**src/rtl/add_operand_loader.sv**
```systemverilog
// add_operand_loader
//
// Operand stage in front of the 32-bit ripple adder. It collects eight byte
// beats from a valid/ready stream: beats 0-3 form operand A and beats 4-7
// form operand B. The carry-in is taken on beat 7. The assembled set is then
// offered to the adder through a valid/ready issue handshake, and it is held
// stable until the adder side accepts it.
//
// Parameters:
//   LSB_FIRST  1: the first beat of an operand is byte 0 (bits 7:0)
//              0: the first beat of an operand is byte 3 (bits 31:24)
//
// Ports:
//   clk        rising-edge clock
//   rst_n      asynchronous active-low reset
//   clr        synchronous abort: flushes the set and clears the operands
//   in_data    operand byte
//   in_cin     carry-in, sampled on the final (8th) beat only
//   in_valid   upstream byte valid
//   in_ready   loader accepts a byte this cycle (low in ISSUE and in reset)
//   out_in1    operand A to the adder in1
//   out_in2    operand B to the adder in2
//   out_cin1   carry-in to the adder cin1
//   out_valid  operand set valid
//   out_ready  downstream consumed the operand set
//   beat_cnt   index of the next beat expected, 0..7
//
// Optional feature, enabled by defining ADD_LDR_PARITY_EN:
//   in_par     odd parity bit for in_data
//   par_err    sticky parity error flag, cleared only by clr or reset.
//              A set that contained a bad beat is discarded, not issued.

module add_operand_loader #(
  parameter bit LSB_FIRST = 1'b1
) (
  input  logic        clk,
  input  logic        rst_n,
  input  logic        clr,
  input  logic [7:0]  in_data,
  input  logic        in_cin,
  input  logic        in_valid,
  output logic        in_ready,
  output logic [31:0] out_in1,
  output logic [31:0] out_in2,
  output logic        out_cin1,
  output logic        out_valid,
  input  logic        out_ready,
  output logic [2:0]  beat_cnt
`ifdef ADD_LDR_PARITY_EN
  ,
  input  logic        in_par,
  output logic        par_err
`endif
);

  typedef enum logic [1:0] {
    LOAD_A = 2'd0,
    LOAD_B = 2'd1,
    ISSUE  = 2'd2
  } state_t;

  state_t      state;
  logic        xfer;
  logic [1:0]  lane;
  logic [4:0]  bit_base;
  logic        drop_set;

  // in_ready is a pure decode of state, gated so it is low during reset.
  assign in_ready = rst_n && (state != ISSUE);
  assign xfer     = in_valid && in_ready;

  // Byte lane within the current operand. For MSB-first order the lane
  // is 3-k, and for a 2-bit k that is the bitwise inverse.
  assign lane     = LSB_FIRST ? beat_cnt[1:0] : ~beat_cnt[1:0];
  assign bit_base = {lane, 3'b000};

`ifdef ADD_LDR_PARITY_EN
  logic beat_bad;
  logic set_bad;

  // Odd parity: data plus parity bit must hold an odd number of ones.
  assign beat_bad = ~(^{in_data, in_par});

  // Discard when an earlier beat of this set was bad, or this beat is bad.
  assign drop_set = set_bad || beat_bad;

  always_ff @(posedge clk or negedge rst_n) begin
    if (!rst_n) begin
      par_err <= 1'b0;
      set_bad <= 1'b0;
    end else if (clr) begin
      par_err <= 1'b0;
      set_bad <= 1'b0;
    end else if (xfer) begin
      if (beat_bad) begin
        par_err <= 1'b1;
      end
      // The per-set flag is cleared by the final beat, so the next set
      // starts clean whatever happened to this one.
      if (beat_cnt == 3'd7) begin
        set_bad <= 1'b0;
      end else if (beat_bad) begin
        set_bad <= 1'b1;
      end
    end
  end
`else
  assign drop_set = 1'b0;
`endif

  always_ff @(posedge clk or negedge rst_n) begin
    if (!rst_n) begin
      state     <= LOAD_A;
      beat_cnt  <= '0;
      out_in1   <= '0;
      out_in2   <= '0;
      out_cin1  <= 1'b0;
      out_valid <= 1'b0;
    end else if (clr) begin
      state     <= LOAD_A;
      beat_cnt  <= '0;
      out_in1   <= '0;
      out_in2   <= '0;
      out_cin1  <= 1'b0;
      out_valid <= 1'b0;
    end else begin
      case (state)
        LOAD_A: begin
          if (xfer) begin
            out_in1[bit_base +: 8] <= in_data;
            beat_cnt               <= beat_cnt + 3'd1;
            if (beat_cnt == 3'd3) begin
              state <= LOAD_B;
            end
          end
        end

        LOAD_B: begin
          if (xfer) begin
            out_in2[bit_base +: 8] <= in_data;
            // The 3-bit counter wraps from 7 back to 0 by itself.
            beat_cnt               <= beat_cnt + 3'd1;
            if (beat_cnt == 3'd7) begin
              out_cin1 <= in_cin;
              if (drop_set) begin
                state     <= LOAD_A;
                out_valid <= 1'b0;
              end else begin
                state     <= ISSUE;
                out_valid <= 1'b1;
              end
            end
          end
        end

        ISSUE: begin
          // The operands stay put here. Only the handshake leaves ISSUE.
          if (out_valid && out_ready) begin
            state     <= LOAD_A;
            out_valid <= 1'b0;
          end
        end

        default: begin
          state     <= LOAD_A;
          beat_cnt  <= '0;
          out_valid <= 1'b0;
        end
      endcase
    end
  end

endmodule
```
**config.mk**
```make
export PLATFORM = asap7
export DESIGN_NAME = add_operand_loader
export DESIGN_NICKNAME = d
export VERILOG_FILES = /design/src/rtl/add_operand_loader.sv
export SDC_FILE = /design/constraint.sdc
export NUM_CORES = 1
export LEC_CHECK = 0
export ABC_AREA = 1
export BUFFER_PORTS_ARGS = -buffer_cell BUFx4_ASAP7_75t_R
export CORE_MARGIN = 1.5
export CORE_UTILIZATION = 45
export CORNER = TC
export CTS_BUF_LIST = BUFx4_ASAP7_75t_R BUFx8_ASAP7_75t_R
export CTS_CLUSTER_DIAMETER = 30
export DETAILED_ROUTE_END_ITERATION = 6
export GPL_ROUTABILITY_DRIVEN = 1
export PLACE_DENSITY_LB_ADDON = 0.1
export SLEW_MARGIN = 20
export SYNTH_ARGS = -nofsm -noshare
export SYNTH_HDL_FRONTEND = slang
export SYNTH_SLANG_ARGS = --single-unit
```
**constraint.sdc**
```tcl
# times in ps, capacitances in fF
create_clock -name clk -period 690 [get_ports clk]
set_input_delay 34.5 -clock clk [delete_from_list [all_inputs] [get_ports clk]]
set_output_delay 34.5 -clock clk [all_outputs]
set_load 2 [all_outputs]
```
==> key figures, run 1 <==
Run status
  – Status: finished with violations
  – Failing checks: hold timing

Global routing
  – Global route overflow: 0
  – All-Layer GR Usage: between 7 and 8%
  – Vias in the first global route: roughly 3.6k
  – First-pass GRT wire length: between 1.5 and 2 mm
  – Largest net degree at the start of global routing: between 70 and 80

Power and ir drop
  – Leak: between 50 and 60 nW
  – PD cells: approximately 3600 mW/mm2
  – Max VDD drop: 1500 uV

Finish
  – Fraction of layout cells with a size suffix above 1: about a third
  – P&R area growth vs syn: 24.3%
  – Final Util: between 50% and 60%
  – Layout Cells excl Fill: between 600 and 700
  – Finished Cell Area: 69.1 um2
  – ANT cells: 0
  – Total Nets Final: 572

Place
  – Port bufs: 83
  – Post-Place Cell Area: roughly 67 um2
  – Post-DP HPWL: between 800 and 900 um
  – Gpl congestion: between 0.5 and 0.6
  – Placed insts: around 630

Clock network
  – Root Buffer: BUFx4
  – Htree depth: 3
  – Clock transition at the registers of the reported paths: 21 ps
  – Clock insertion delay at the later pin of the skew report: between 60 and 70 ps
  – CTS Buf Count: 9
  – Clk buf depth: 2
  – CTS tree: built
  – PostCTS Resize Cnt: 0
  – Clk sinks: just over 70

Flow run
  – Max Cap Viol: 0

Logic synthesis
  – Area leader, netlist: DFFASRHQNx1
  – Yosys top cell area share: between 40% and 50%
  – Mapped Cells: roughly 410
  – Top_reg_cell synth: DFFASRHQNx1
  – Synth Warn #: 1
  – Asr flop ratio synth: between 90% and 100%
  – Distinct cells, synth: 24
  – Register area share after synthesis: roughly half
  – Netlist Area Pre-Place: roughly 56 um2
  – Ranking of synthesized cells by area: DFFASRHQNx1 48%, AOI21x1 8.0%, OAI21x1 7.3%
  – Flops & latches, synth: 71
  – Mean Syn Cell Area: roughly 0.13 um2

Floorplanning
  – Die height: between 10 and 15 um
  – Die ar.: about 200 um2
  – Width of the die: ~14 um
  – Core Box Area: approximately 120 um2
  – Site row count: 40
  – IO Pins: 84
  – Initial core utilization: a little under half

Critical path
  – Worst setup path class: reg2reg
  – Worst-path fanout max: 27
  – CP Cell Sequence: INVx2 > AND4x1 > BUFx3 > AO21x1 > OAI21x1
  – Worst Reg-to-Reg Cells: 5
  – Worst path required time: ~740 ps
  – Crit-path max cell delay: ~88 ps
  – Worst path slowest cell: DFFASRHQNx1
  – Startpoint types: register
  – Arrival @ worst endpoint: 415 ps
  – Crit path capture type: register

Timing
  – Max-slew violations: 0
  – Worst rel slew slack: between 20% and 30%
  – Max Fclk: 2780 MHz
  – Clock Skew: approximately 4.1 ps
  – Hold slack final: -1.71 ps
  – Crit share post-route: 52.2%
  – Hold Fails Final Rpt: 2
  – Crit path time final: roughly 360 ps
  – TNS Setup: 0 ps
  – Worst-margin pin slew: around 230 ps
  – Final setup viols: 0
  – Unrepaired setup endpoints after global routing: false

Route
  – WL M2: between 400 and 500 um
  – Uppermost routed layer: M5
  – Via density: ~5.8
  – Routed Antenna Nets: 0
  – DRT iter0 DRCs: 48
  – Routed len/inst: 1.74 um
  – Drt pass-1 iters: 2
  – Final WL: between 1 and 1.5 mm
  – # DRC: 0
  – M4 WL post-DR: roughly 90 um
  – Wire length on M3: roughly 540 um
  – Vias: around 3.8k

Hold path
  – Worst hold path class: in2async
[critical path, delay by kind of cell (launching register included)]
kind | cells | cell delay, ps
AO/OA/AOI/OAI | 2 | 82
buffers and inverters | 2 | 90
flip-flops | 1 | 88
AND/OR/NAND/NOR | 1 | 77
[cells by family after synthesis]
logic type | after synthesis | synth area share [%]
other | 1 | 0.0787
AO/OA/AOI/OAI | 83 | 17.1
buffers and inverters | 131 | 13.5
flip-flops | 71 | 48.4
AND/OR/NAND/NOR | 127 | 21.0
[state kept, by name (all words and copies together), names as in the netlist]
register / count
out_in2: 32
state: 2
beat_cnt: 3
out_in1: 32
out_cin1: 1
out_valid: 1
[layout make-up]
| cell class | count | area [um2] |
|---|---|---|
| Inverter | 110 | 5.39 |
| Clock buffer | 12 | 1.30 |
| Multi-Input combinational cell | 210 | 21.2 |
| Tie cell | 71 | 3.11 |
| Sequential cell | 71 | 26.9 |
| Timing Repair Buffer | 85 | 8.63 |
| Clock inverter | 4 | 0.248 |
| Fill cell | 704 | 50.5 |
| Tap cell | 80 | 2.33 |
[final timing paths]
kind | from | to | slack [ps]
worst max-delay path | state[0] | out_in2[0] | 330
worst min-delay path | rst_n | out_in2[5] | -2
worst max register to register | state[0] | out_in2[0] | 330
worst min register to register | out_in2[31] | out_in2[31] | 56
max in group asynchronous | rst_n | out_in1[17] | 642
min in group clk | clr | out_cin1 | 16
[through the flow]
step | setup slack, ps | total power, mW
2_1_floorplan | 457 | 0.162
3_3_place_gp | 300 | 0.177
3_5_place_dp | 296 | 0.178
4_1_cts | 337 | 0.254
5_1_grt | 319 | 0.262
6_report | 330 | 0.251
[per-layer routing]
metal / track usage [%] / up-vias
M3: 14.0 / 204
M2: 16.2 / 2036
M1: - / 1457
M7: 0 / -
M4: 2.12 / 59
M5: 2.26 / 0
M6: 0 / 0
[cells in the final DEF (no fill, tap or decap), types with 2 or more instances in the layout]
cell	synthesis	final
NAND2x1	43	43
DFFASRHQNx1	71	71
AO21x1	6	6
AND2x2	33	33
NAND2x2	2	2
OAI21x1	35	35
AND3x1	33	33
NOR2x1	6	6
AOI21x1	38	38
TIEHIx1	1	71
BUFx4	0	94
OA21x2	3	3
INVx1	73	73
AND4x1	2	2
NOR2x2	2	2
INVx3	3	4
NOR3x1	3	3
INVx2	34	37
[where the power goes]
part	internal (mW)	total (mW)	switching (mW)	leakage [nW]
sequential	0.0817	0.0901	0.00845	10.1
combinational	0.0289	0.0849	0.0560	46.8
clock	0.0349	0.0762	0.0413	1.78
[cell usage after synthesis, types with 2 or more instances]
master       count
AOI21x1         38
NOR3x1           3
BUFx6f           6
OAI21x1         35
BUFx2            7
NOR2x1           6
DFFASRHQNx1     71
AND3x1          33
INVx1           73
BUFx3            8
INVx2           34
INVx3            3
AND4x1           2
NOR2x2           2
NAND2x2          2
AO21x1           6
AND2x2          33
OA21x2           3
NAND2x1         43
[timing repair]
| action | 4_1_cts | 5_1_grt |
|---|---|---|
| setup buffers | 0 | 0 |
| hold endpoints to repair | 1 | 0 |
| hold buffers | 1 | 0 |
(Power assumes the default switching activity.)
==> inputs of run 2 (changes only) <==
==> constraint.sdc (replaced) <==
# times in ps, capacitances in fF
create_clock -name clk -period 310 [get_ports clk]
set_input_delay 15.5 -clock clk [delete_from_list [all_inputs] [get_ports clk]]
set_output_delay 15.5 -clock clk [all_outputs]
set_load 2 [all_outputs]
==> key figures, run 2 (synthesis results as in run 1) <==
Timing
  – Crit path time final: 273 ps (-86.8 ps)
  – Max-slew violations: 0 (unchanged)
  – Max Fclk: 3660 MHz (+32%)
  – Final setup viols: 0 (unchanged)
  – TNS Setup: 0 ps (unchanged)
  – Hold Fails Final Rpt: 0 (-2)
  – Worst rel slew slack: 47.7% (+21 points)
  – Worst-margin pin slew: 167 ps (-66.0 ps)
  – Crit share post-route: 88.2% (+36 points)
  – Unrepaired setup endpoints after global routing: false
  – Clock Skew: 4.46 ps (+0.311 ps)

Floorplanning
  – Die ar.: 199 um2 (unchanged)
  – Initial core utilization: 46.5% (unchanged)
  – IO Pins: 84 (unchanged)
  – Die height: 14.1 um (unchanged)
  – Width of the die: 14.1 um (unchanged)
  – Core Box Area: 120 um2 (unchanged)
  – Site row count: 40 (unchanged)

Finish
  – Most common cell after layout, fill and taps aside: BUFx4
  – Commonest cells after routing, fill and taps aside: 93 x BUFx4, 73 x INVx1, 71 x DFFASRHQNx1, 71 x TIEHIx1, 43 x NAND2x1
  – Fraction of layout cells with a size suffix above 1: 33.8% (+2.2 points)
  – P&R area growth vs syn: 27.6%
  – Biggest registers after layout: out_in1: 32 flops, out_in2: 32 flops, beat_cnt: 3 flops
  – ANT cells: 0 (unchanged)
  – Layout Cells excl Fill: 662 (+3.0%)
  – Total Nets Final: 591 (+3.3%)

Global routing
  – M2 Use GR: 17.0% (+0.82 points)
  – Vias in the first global route: 3665 (+2.6%)
  – Routing usage on M4: 2.20% (+0.080 points)
  – M3 usage: 14.2% (+0.14 points)
  – Most used routing layer: M2
  – Largest net degree at the start of global routing: 53 (-29%)
  – Global route overflow: 0 (unchanged)
  – All-Layer GR Usage: 7.29% (+0.22 points)
  – First-pass GRT wire length: 1.84 mm (+2.5%)

Place
  – Port bufs: 83 (unchanged)
  – Placed insts: 633 (+1.1%)
  – Gpl congestion: 0.532 (+1.5%)
  – Post-DP HPWL: 895 um (+4.2%)

Power and ir drop
  – PD cells: 8230 mW/mm2 (+130%)
  – Leak: 61.3 nW (+4.5%)
  – Max VDD drop: 3790 uV (+150%)

Clock network
  – CTS Buf Count: 9 (unchanged)
  – CTS tree: built
  – Clock insertion delay at the later pin of the skew report: 63 ps (about the same)
  – Clk sinks: 71 (unchanged)
  – Htree depth: 3 (unchanged)
  – PostCTS Resize Cnt: 0 (unchanged)
  – Clk buf depth: 2 (unchanged)
  – Clock transition at the registers of the reported paths: 23 ps (about the same)
  – Root Buffer: BUFx4

Critical path
  – R2R Path Start: state[0]
  – Worst r2r dst: out_cin1
  – R2r setup slk: 37 ps (-293 ps)
  – Startpoint types: register
  – Worst path required time: 357 ps (-388 ps)
  – Worst-path fanout max: 19 (-30%)
  – Worst setup path class: reg2reg
  – Arrival @ worst endpoint: 320 ps (-94 ps)
  – Worst Reg-to-Reg Cells: 7 (+2)
  – Crit path capture type: register

Route
  – Via density: 5.86 (+0.36%)
  – DRT iter0 DRCs: 61 (+27%)
  – Final WL: 1.14 mm (+1.6%)
  – Vias: 3881 (+3.3%)
  – # DRC: 0 (unchanged)
  – Routed Antenna Nets: 0 (unchanged)
  – Drt pass-1 iters: 3 (+1)
  – Routed len/inst: 1.72 um (-1.3%)

Hold path
  – Hold path startpoint: in_data[1]
  – Worst hold path class: in2reg
  – Endpoint, Worst Hold: out_in2[9]
  – Hold depth: 4

Flow run
  – Max Cap Viol: 0 (unchanged)

Run status
  – Status: complete, no violations
-- run 2: cell types whose count changed in the layout (fill, tap and decap cells not counted) --
cell	delta
BUFx2	+12
BUFx3	+4
BUFx4	-1
BUFx6f	+3
BUFx8	+2
INVx2	-1
-- run 2: where the power goes --
| part | total [mW] | switching (mW) | internal (mW) | leakage [nW] |
|---|---|---|---|---|
| registers | 0.200 | 0.0186 | 0.182 | 10.1 |
| logic | 0.198 | 0.127 | 0.0711 | 49.1 |
| clock network | 0.185 | 0.0927 | 0.0927 | 2.09 |
-- run 2: what timing repair did --
action,CTS,global route
hold buffers,11,2
setup buffers,0,0
setup endpoints to repair,0,0
endpoints found under the hold margin,27,3
-- run 2: how the worst max path moves through the flow --
stage	slack, ps	to	from
after global routing	27	out_cin1	state[0]
after floorplan	77	out_in2[0]	beat_cnt[0]
after CTS	37	out_cin1	state[0]
final	37	out_cin1	state[0]
after detailed placement	49	out_in2[11]	state[0]
after global placement	52	out_in2[18]	state[0]
-- run 2: final cells by class --
cell class | count | area, um2
clock inverters | 3 | 0.190
fillers | 695 | 48.6
repair buffers | 104 | 10.3
multi-input cells | 210 | 21.2
tie cells | 71 | 3.11
flip-flops and latches | 71 | 26.9
clock buffers | 13 | 1.55
well taps | 80 | 2.33
inverters | 110 | 5.39
-- run 2: per-layer routing --
layer / up-vias / wire (um) / part of all wire [%]
M7: - / 0 / 0
M6: 0 / 0 / 0
M5: 0 / 45 / 4.0
M4: 67 / 96 / 8.4
M3: 213 / 556 / 49
M2: 2106 / 440 / 39
M1: 1495 / - / -
-- run 2: through the flow --
stage	cell area, um2	hold slack [ps]	power, mW	setup slack, ps	util, %
2_1_floorplan	58.7	-5.66	0.362	77.4	-
3_3_place_gp	68.3	28.1	0.400	51.9	57.1
3_5_place_dp	68.3	28.3	0.402	48.7	57.1
4_1_cts	70.8	0.0768	0.588	37.0	59.2
5_1_grt	70.9	0.274	0.609	26.7	59.3
6_report	70.9	3.07	0.584	36.5	59.3
-- run 2: worst max-delay path, stage by stage (launching register included) --
cell and delay (ps):
DFFASRHQNx1 88, INVx2 20, AND4x1 41, BUFx6f 33, NAND2x1 18, AOI21x1 14, OA21x2 23, BUFx2 17
==> inputs of run 3 (changes only) <==
--- a/config.mk
+++ b/config.mk
@@ -5,7 +5,6 @@
 export SDC_FILE = /design/constraint.sdc
 export NUM_CORES = 1
 export LEC_CHECK = 0
-export ABC_AREA = 1
 export BUFFER_PORTS_ARGS = -buffer_cell BUFx4_ASAP7_75t_R
 export CORE_MARGIN = 1.5
 export CORE_UTILIZATION = 45
==> key figures, run 3 <==
Timing
  – Max Fclk: 3540 MHz (-3.1%)
  – Crit path time final: 282 ps (+8.84 ps)
  – Unrepaired setup endpoints after global routing: false
  – Final setup viols: 0 (unchanged)
  – TNS Setup: 0 ps (unchanged)
  – Worst rel slew slack: 42.2% (-5.5 points)
  – Hold slack final: 6.57 ps (+3.50 ps)
  – Crit share post-route: 91.1% (+2.9 points)
  – Max-slew violations: 0 (unchanged)
  – Clock Skew: 3.60 ps (-0.865 ps)
  – Hold Fails Final Rpt: 0 (unchanged)
  – Worst-margin pin slew: 185 ps (+17.6 ps)

Finish
  – Area of the multi-input gates: 15.4 um2 (-27%)
  – Finished Cell Area: 62.7 um2 (-12%)
  – Fraction of layout cells with a size suffix above 1: 30.5% (-3.4 points)
  – Biggest registers after layout: out_in1: 32 flops, out_in2: 32 flops, beat_cnt: 3 flops
  – Total Nets Final: 465 (-21%)
  – P&R area growth vs syn: 31.4%
  – Most common cell after layout, fill and taps aside: BUFx4
  – Fillers: 560 (-19%)
  – Commonest cells after routing, fill and taps aside: 93 x BUFx4, 77 x INVx1, 71 x DFFASRHQNx1, 71 x TIEHIx1, 56 x OAI22x1
  – Reg area: 26.9 um2 (unchanged)
  – ANT cells: 0 (unchanged)

Global routing
  – Vias in the first global route: 3021 (-18%)
  – Routing usage on M4: 2.88% (+0.68 points)
  – Largest net degree at the start of global routing: 59 (+11%)
  – First-pass GRT wire length: 1.65 mm (-11%)
  – M3 usage: 13.6% (-0.56 points)
  – Most used routing layer: M2
  – All-Layer GR Usage: 7.37% (+0.083 points)
  – Global route overflow: 0 (unchanged)
  – M2 Use GR: 17.1% (+0.069 points)

Clock network
  – Clock transition at the registers of the reported paths: 22 ps (about the same)
  – Clock insertion delay at the later pin of the skew report: 61 ps (-2 ps)
  – Clk sinks: 71 (unchanged)
  – Clk buf depth: 2 (unchanged)
  – PostCTS Resize Cnt: 0 (unchanged)
  – CTS Buf Count: 9 (unchanged)
  – Root Buffer: BUFx4
  – CTS tree: built
  – Htree depth: 3 (unchanged)

Place
  – Post-DP HPWL: 760 um (-15%)
  – Port bufs: 83 (unchanged)
  – Gpl congestion: 0.551 (+3.7%)
  – Post-Place Cell Area: 60.3 um2 (-12%)

Critical path
  – Critical path origin: state[0]
  – Crit path capture type: primary output
  – Buf+Inv Stages, Crit Path: 2 (-1)
  – Worst path slowest cell: DFFASRHQNx1
  – Worst-path fanout max: 6 (-13)
  – CP Cell Sequence: BUFx3 > NAND2x1 > AND2x2 > BUFx4
  – Crit-path max cell delay: 85 ps (-3 ps)
  – Arrival @ worst endpoint: 267 ps (-53 ps)
  – Worst setup path class: reg2out
  – Family with the most delay on the worst path: flip-flops
  – R2R Path Start: beat_cnt[1]
  – Startpoint types: register
  – Worst path required time: 295 ps (-62 ps)

Logic synthesis
  – Area leader, netlist: DFFASRHQNx1
  – Mean Syn Cell Area: 0.165 um2 (+23%)
  – Distinct cells, synth: 30 (+25%)
  – Synth Warn #: 1 (unchanged)
  – Mapped Cells: 288 (-30%)
  – Most common library cells after synthesis: 77 x INVx1, 71 x DFFASRHQNx1, 56 x OAI22x1
  – Register area share after synthesis: 56.5% (+8.1 points)
  – Flops & latches, synth: 71 (unchanged)
  – Yosys top cell area share: 56.5% (+8.1 points)
  – Netlist Area Pre-Place: 47.7 um2 (-14%)
  – Ranking of synthesized cells by area: DFFASRHQNx1 56%, OAI22x1 17%, INVx1 7.1%
  – Asr flop ratio synth: 100% (unchanged)
  – Top-count cell post-synth: INVx1
  – Top_reg_cell synth: DFFASRHQNx1

Power and ir drop
  – Logic pwr share: 13.6% (-20 points)
  – Leak: 48.0 nW (-22%)
  – Clock share of power: 47.8% (+16 points)
  – Switching share of power: 32.5% (-8.2 points)
  – Sequential Power Share: 38.5% (+4.2 points)
  – Internal: 271 uW (-22%)
  – P_sw: 131 uW (-45%)
  – Max VDD drop: 2340 uV (-38%)
  – PD cells: 6400 mW/mm2 (-22%)

Route
  – Via density: 6.28 (+7.1%)
  – Routed len/inst: 2.00 um (+16%)
  – Routed Antenna Nets: 0 (unchanged)
  – Drt pass-1 iters: 3 (unchanged)
  – Vias: 3329 (-14%)
  – Final WL: 1.06 mm (-6.9%)
  – # DRC: 0 (unchanged)
  – DRT iter0 DRCs: 63 (+3.3%)

Floorplanning
  – Width of the die: 13.3 um (-5.8%)
  – Die ar.: 177 um2 (-11%)
  – Initial core utilization: 46.5% (about the same)
  – Die height: 13.3 um (-5.8%)
  – Core Box Area: 102 um2 (-14%)
  – IO Pins: 84 (unchanged)
  – Site row count: 37 (-7.5%)

Flow run
  – Max Cap Viol: 0 (unchanged)

Hold path
  – Worst hold path class: in2async

Run status
  – Status: complete, no violations
==> run 3: changes by cell type after synthesis, moves of 4 or more <==
cell,change
NAND2x1,-29
OR4x1,+4
BUFx2,-4
OAI22x1,+56
BUFx3,-5
AOI21x1,-35
AND2x2,-29
AND3x1,-31
INVx2,-32
OAI21x1,-34
INVx1,+4
AO22x2,+8
==> run 3: logic make-up after synthesis <==
| family | synth area share [%] |
|---|---|
| AOI/OAI and AO/OA | 24.0 |
| and+or+nand+nor | 8.44 |
| other | 0.0918 |
| DFF | 56.5 |
| buffers and inverters | 11.0 |
==> run 3: power by group through the flow <==
stage	sequential [mW]	combinational [mW]	clock [mW]
3_3_place_gp	0.159	0.0533	0
6_report	0.155	0.0546	0.192
3_5_place_dp	0.159	0.0536	0
2_1_floorplan	0.158	0.0366	0
5_1_grt	0.155	0.0578	0.203
4_1_cts	0.155	0.0547	0.194
==> run 3: through the flow <==
stage                     power (mW)  instances  setup WS (ps)  util, %
final                          0.401        530           27.7     61.1
after global routing           0.416        530           17.3     61.1
after CTS                      0.404        530           26.6     61.1
after detailed placement       0.213        508           40.2     58.9
after global placement         0.213        508           44.2     58.9
after floorplan                0.195        358           70.0        -
==> run 3: tightest hold or removal path, stage by stage <==
cell and delay, ps:
BUFx2 13, BUFx4 28, BUFx2 41
==> run 3: area by class of cell <==
type,count,share of cell area [%]
Clock buffer,14,2.75
Clock inverter,2,0.233
Inverter,81,5.82
Multi-Input combinational cell,121,24.6
Sequential cell,71,43.0
Tap cell,74,3.44
Tie cell,71,4.96
Timing Repair Buffer,96,15.2
==> run 3: what timing repair did <==
| item | in CTS | in global routing |
|---|---|---|
| hold buffers | 6 | 0 |
| endpoints found under the setup margin | 0 | 0 |
| endpoints found under the hold margin | 18 | 0 |
| setup buffers | 0 | 0 |
==> run 3: worst paths after layout <==
| kind | to | slack, ps | cells after the start |
|---|---|---|---|
| worst max register to register | out_in1[13] | 38 | 4 |
| worst min register to register | out_in1[1] | 57 | 1 |
| worst min-delay path | beat_cnt[2] | 7 | 3 |
| max in group asynchronous | out_in1[30] | 232 | 3 |
| min in group clk | out_cin1 | 10 | 5 |
| worst max-delay path | in_ready | 28 | 4 |
==> run 3: routing by layer <==
metal  part of all wire [%]  routed length, um
M2                       40                420
M3                       46                490
M4                      9.6                102
M5                      4.2                 44
M6                        0                  0
M7                        0                  0
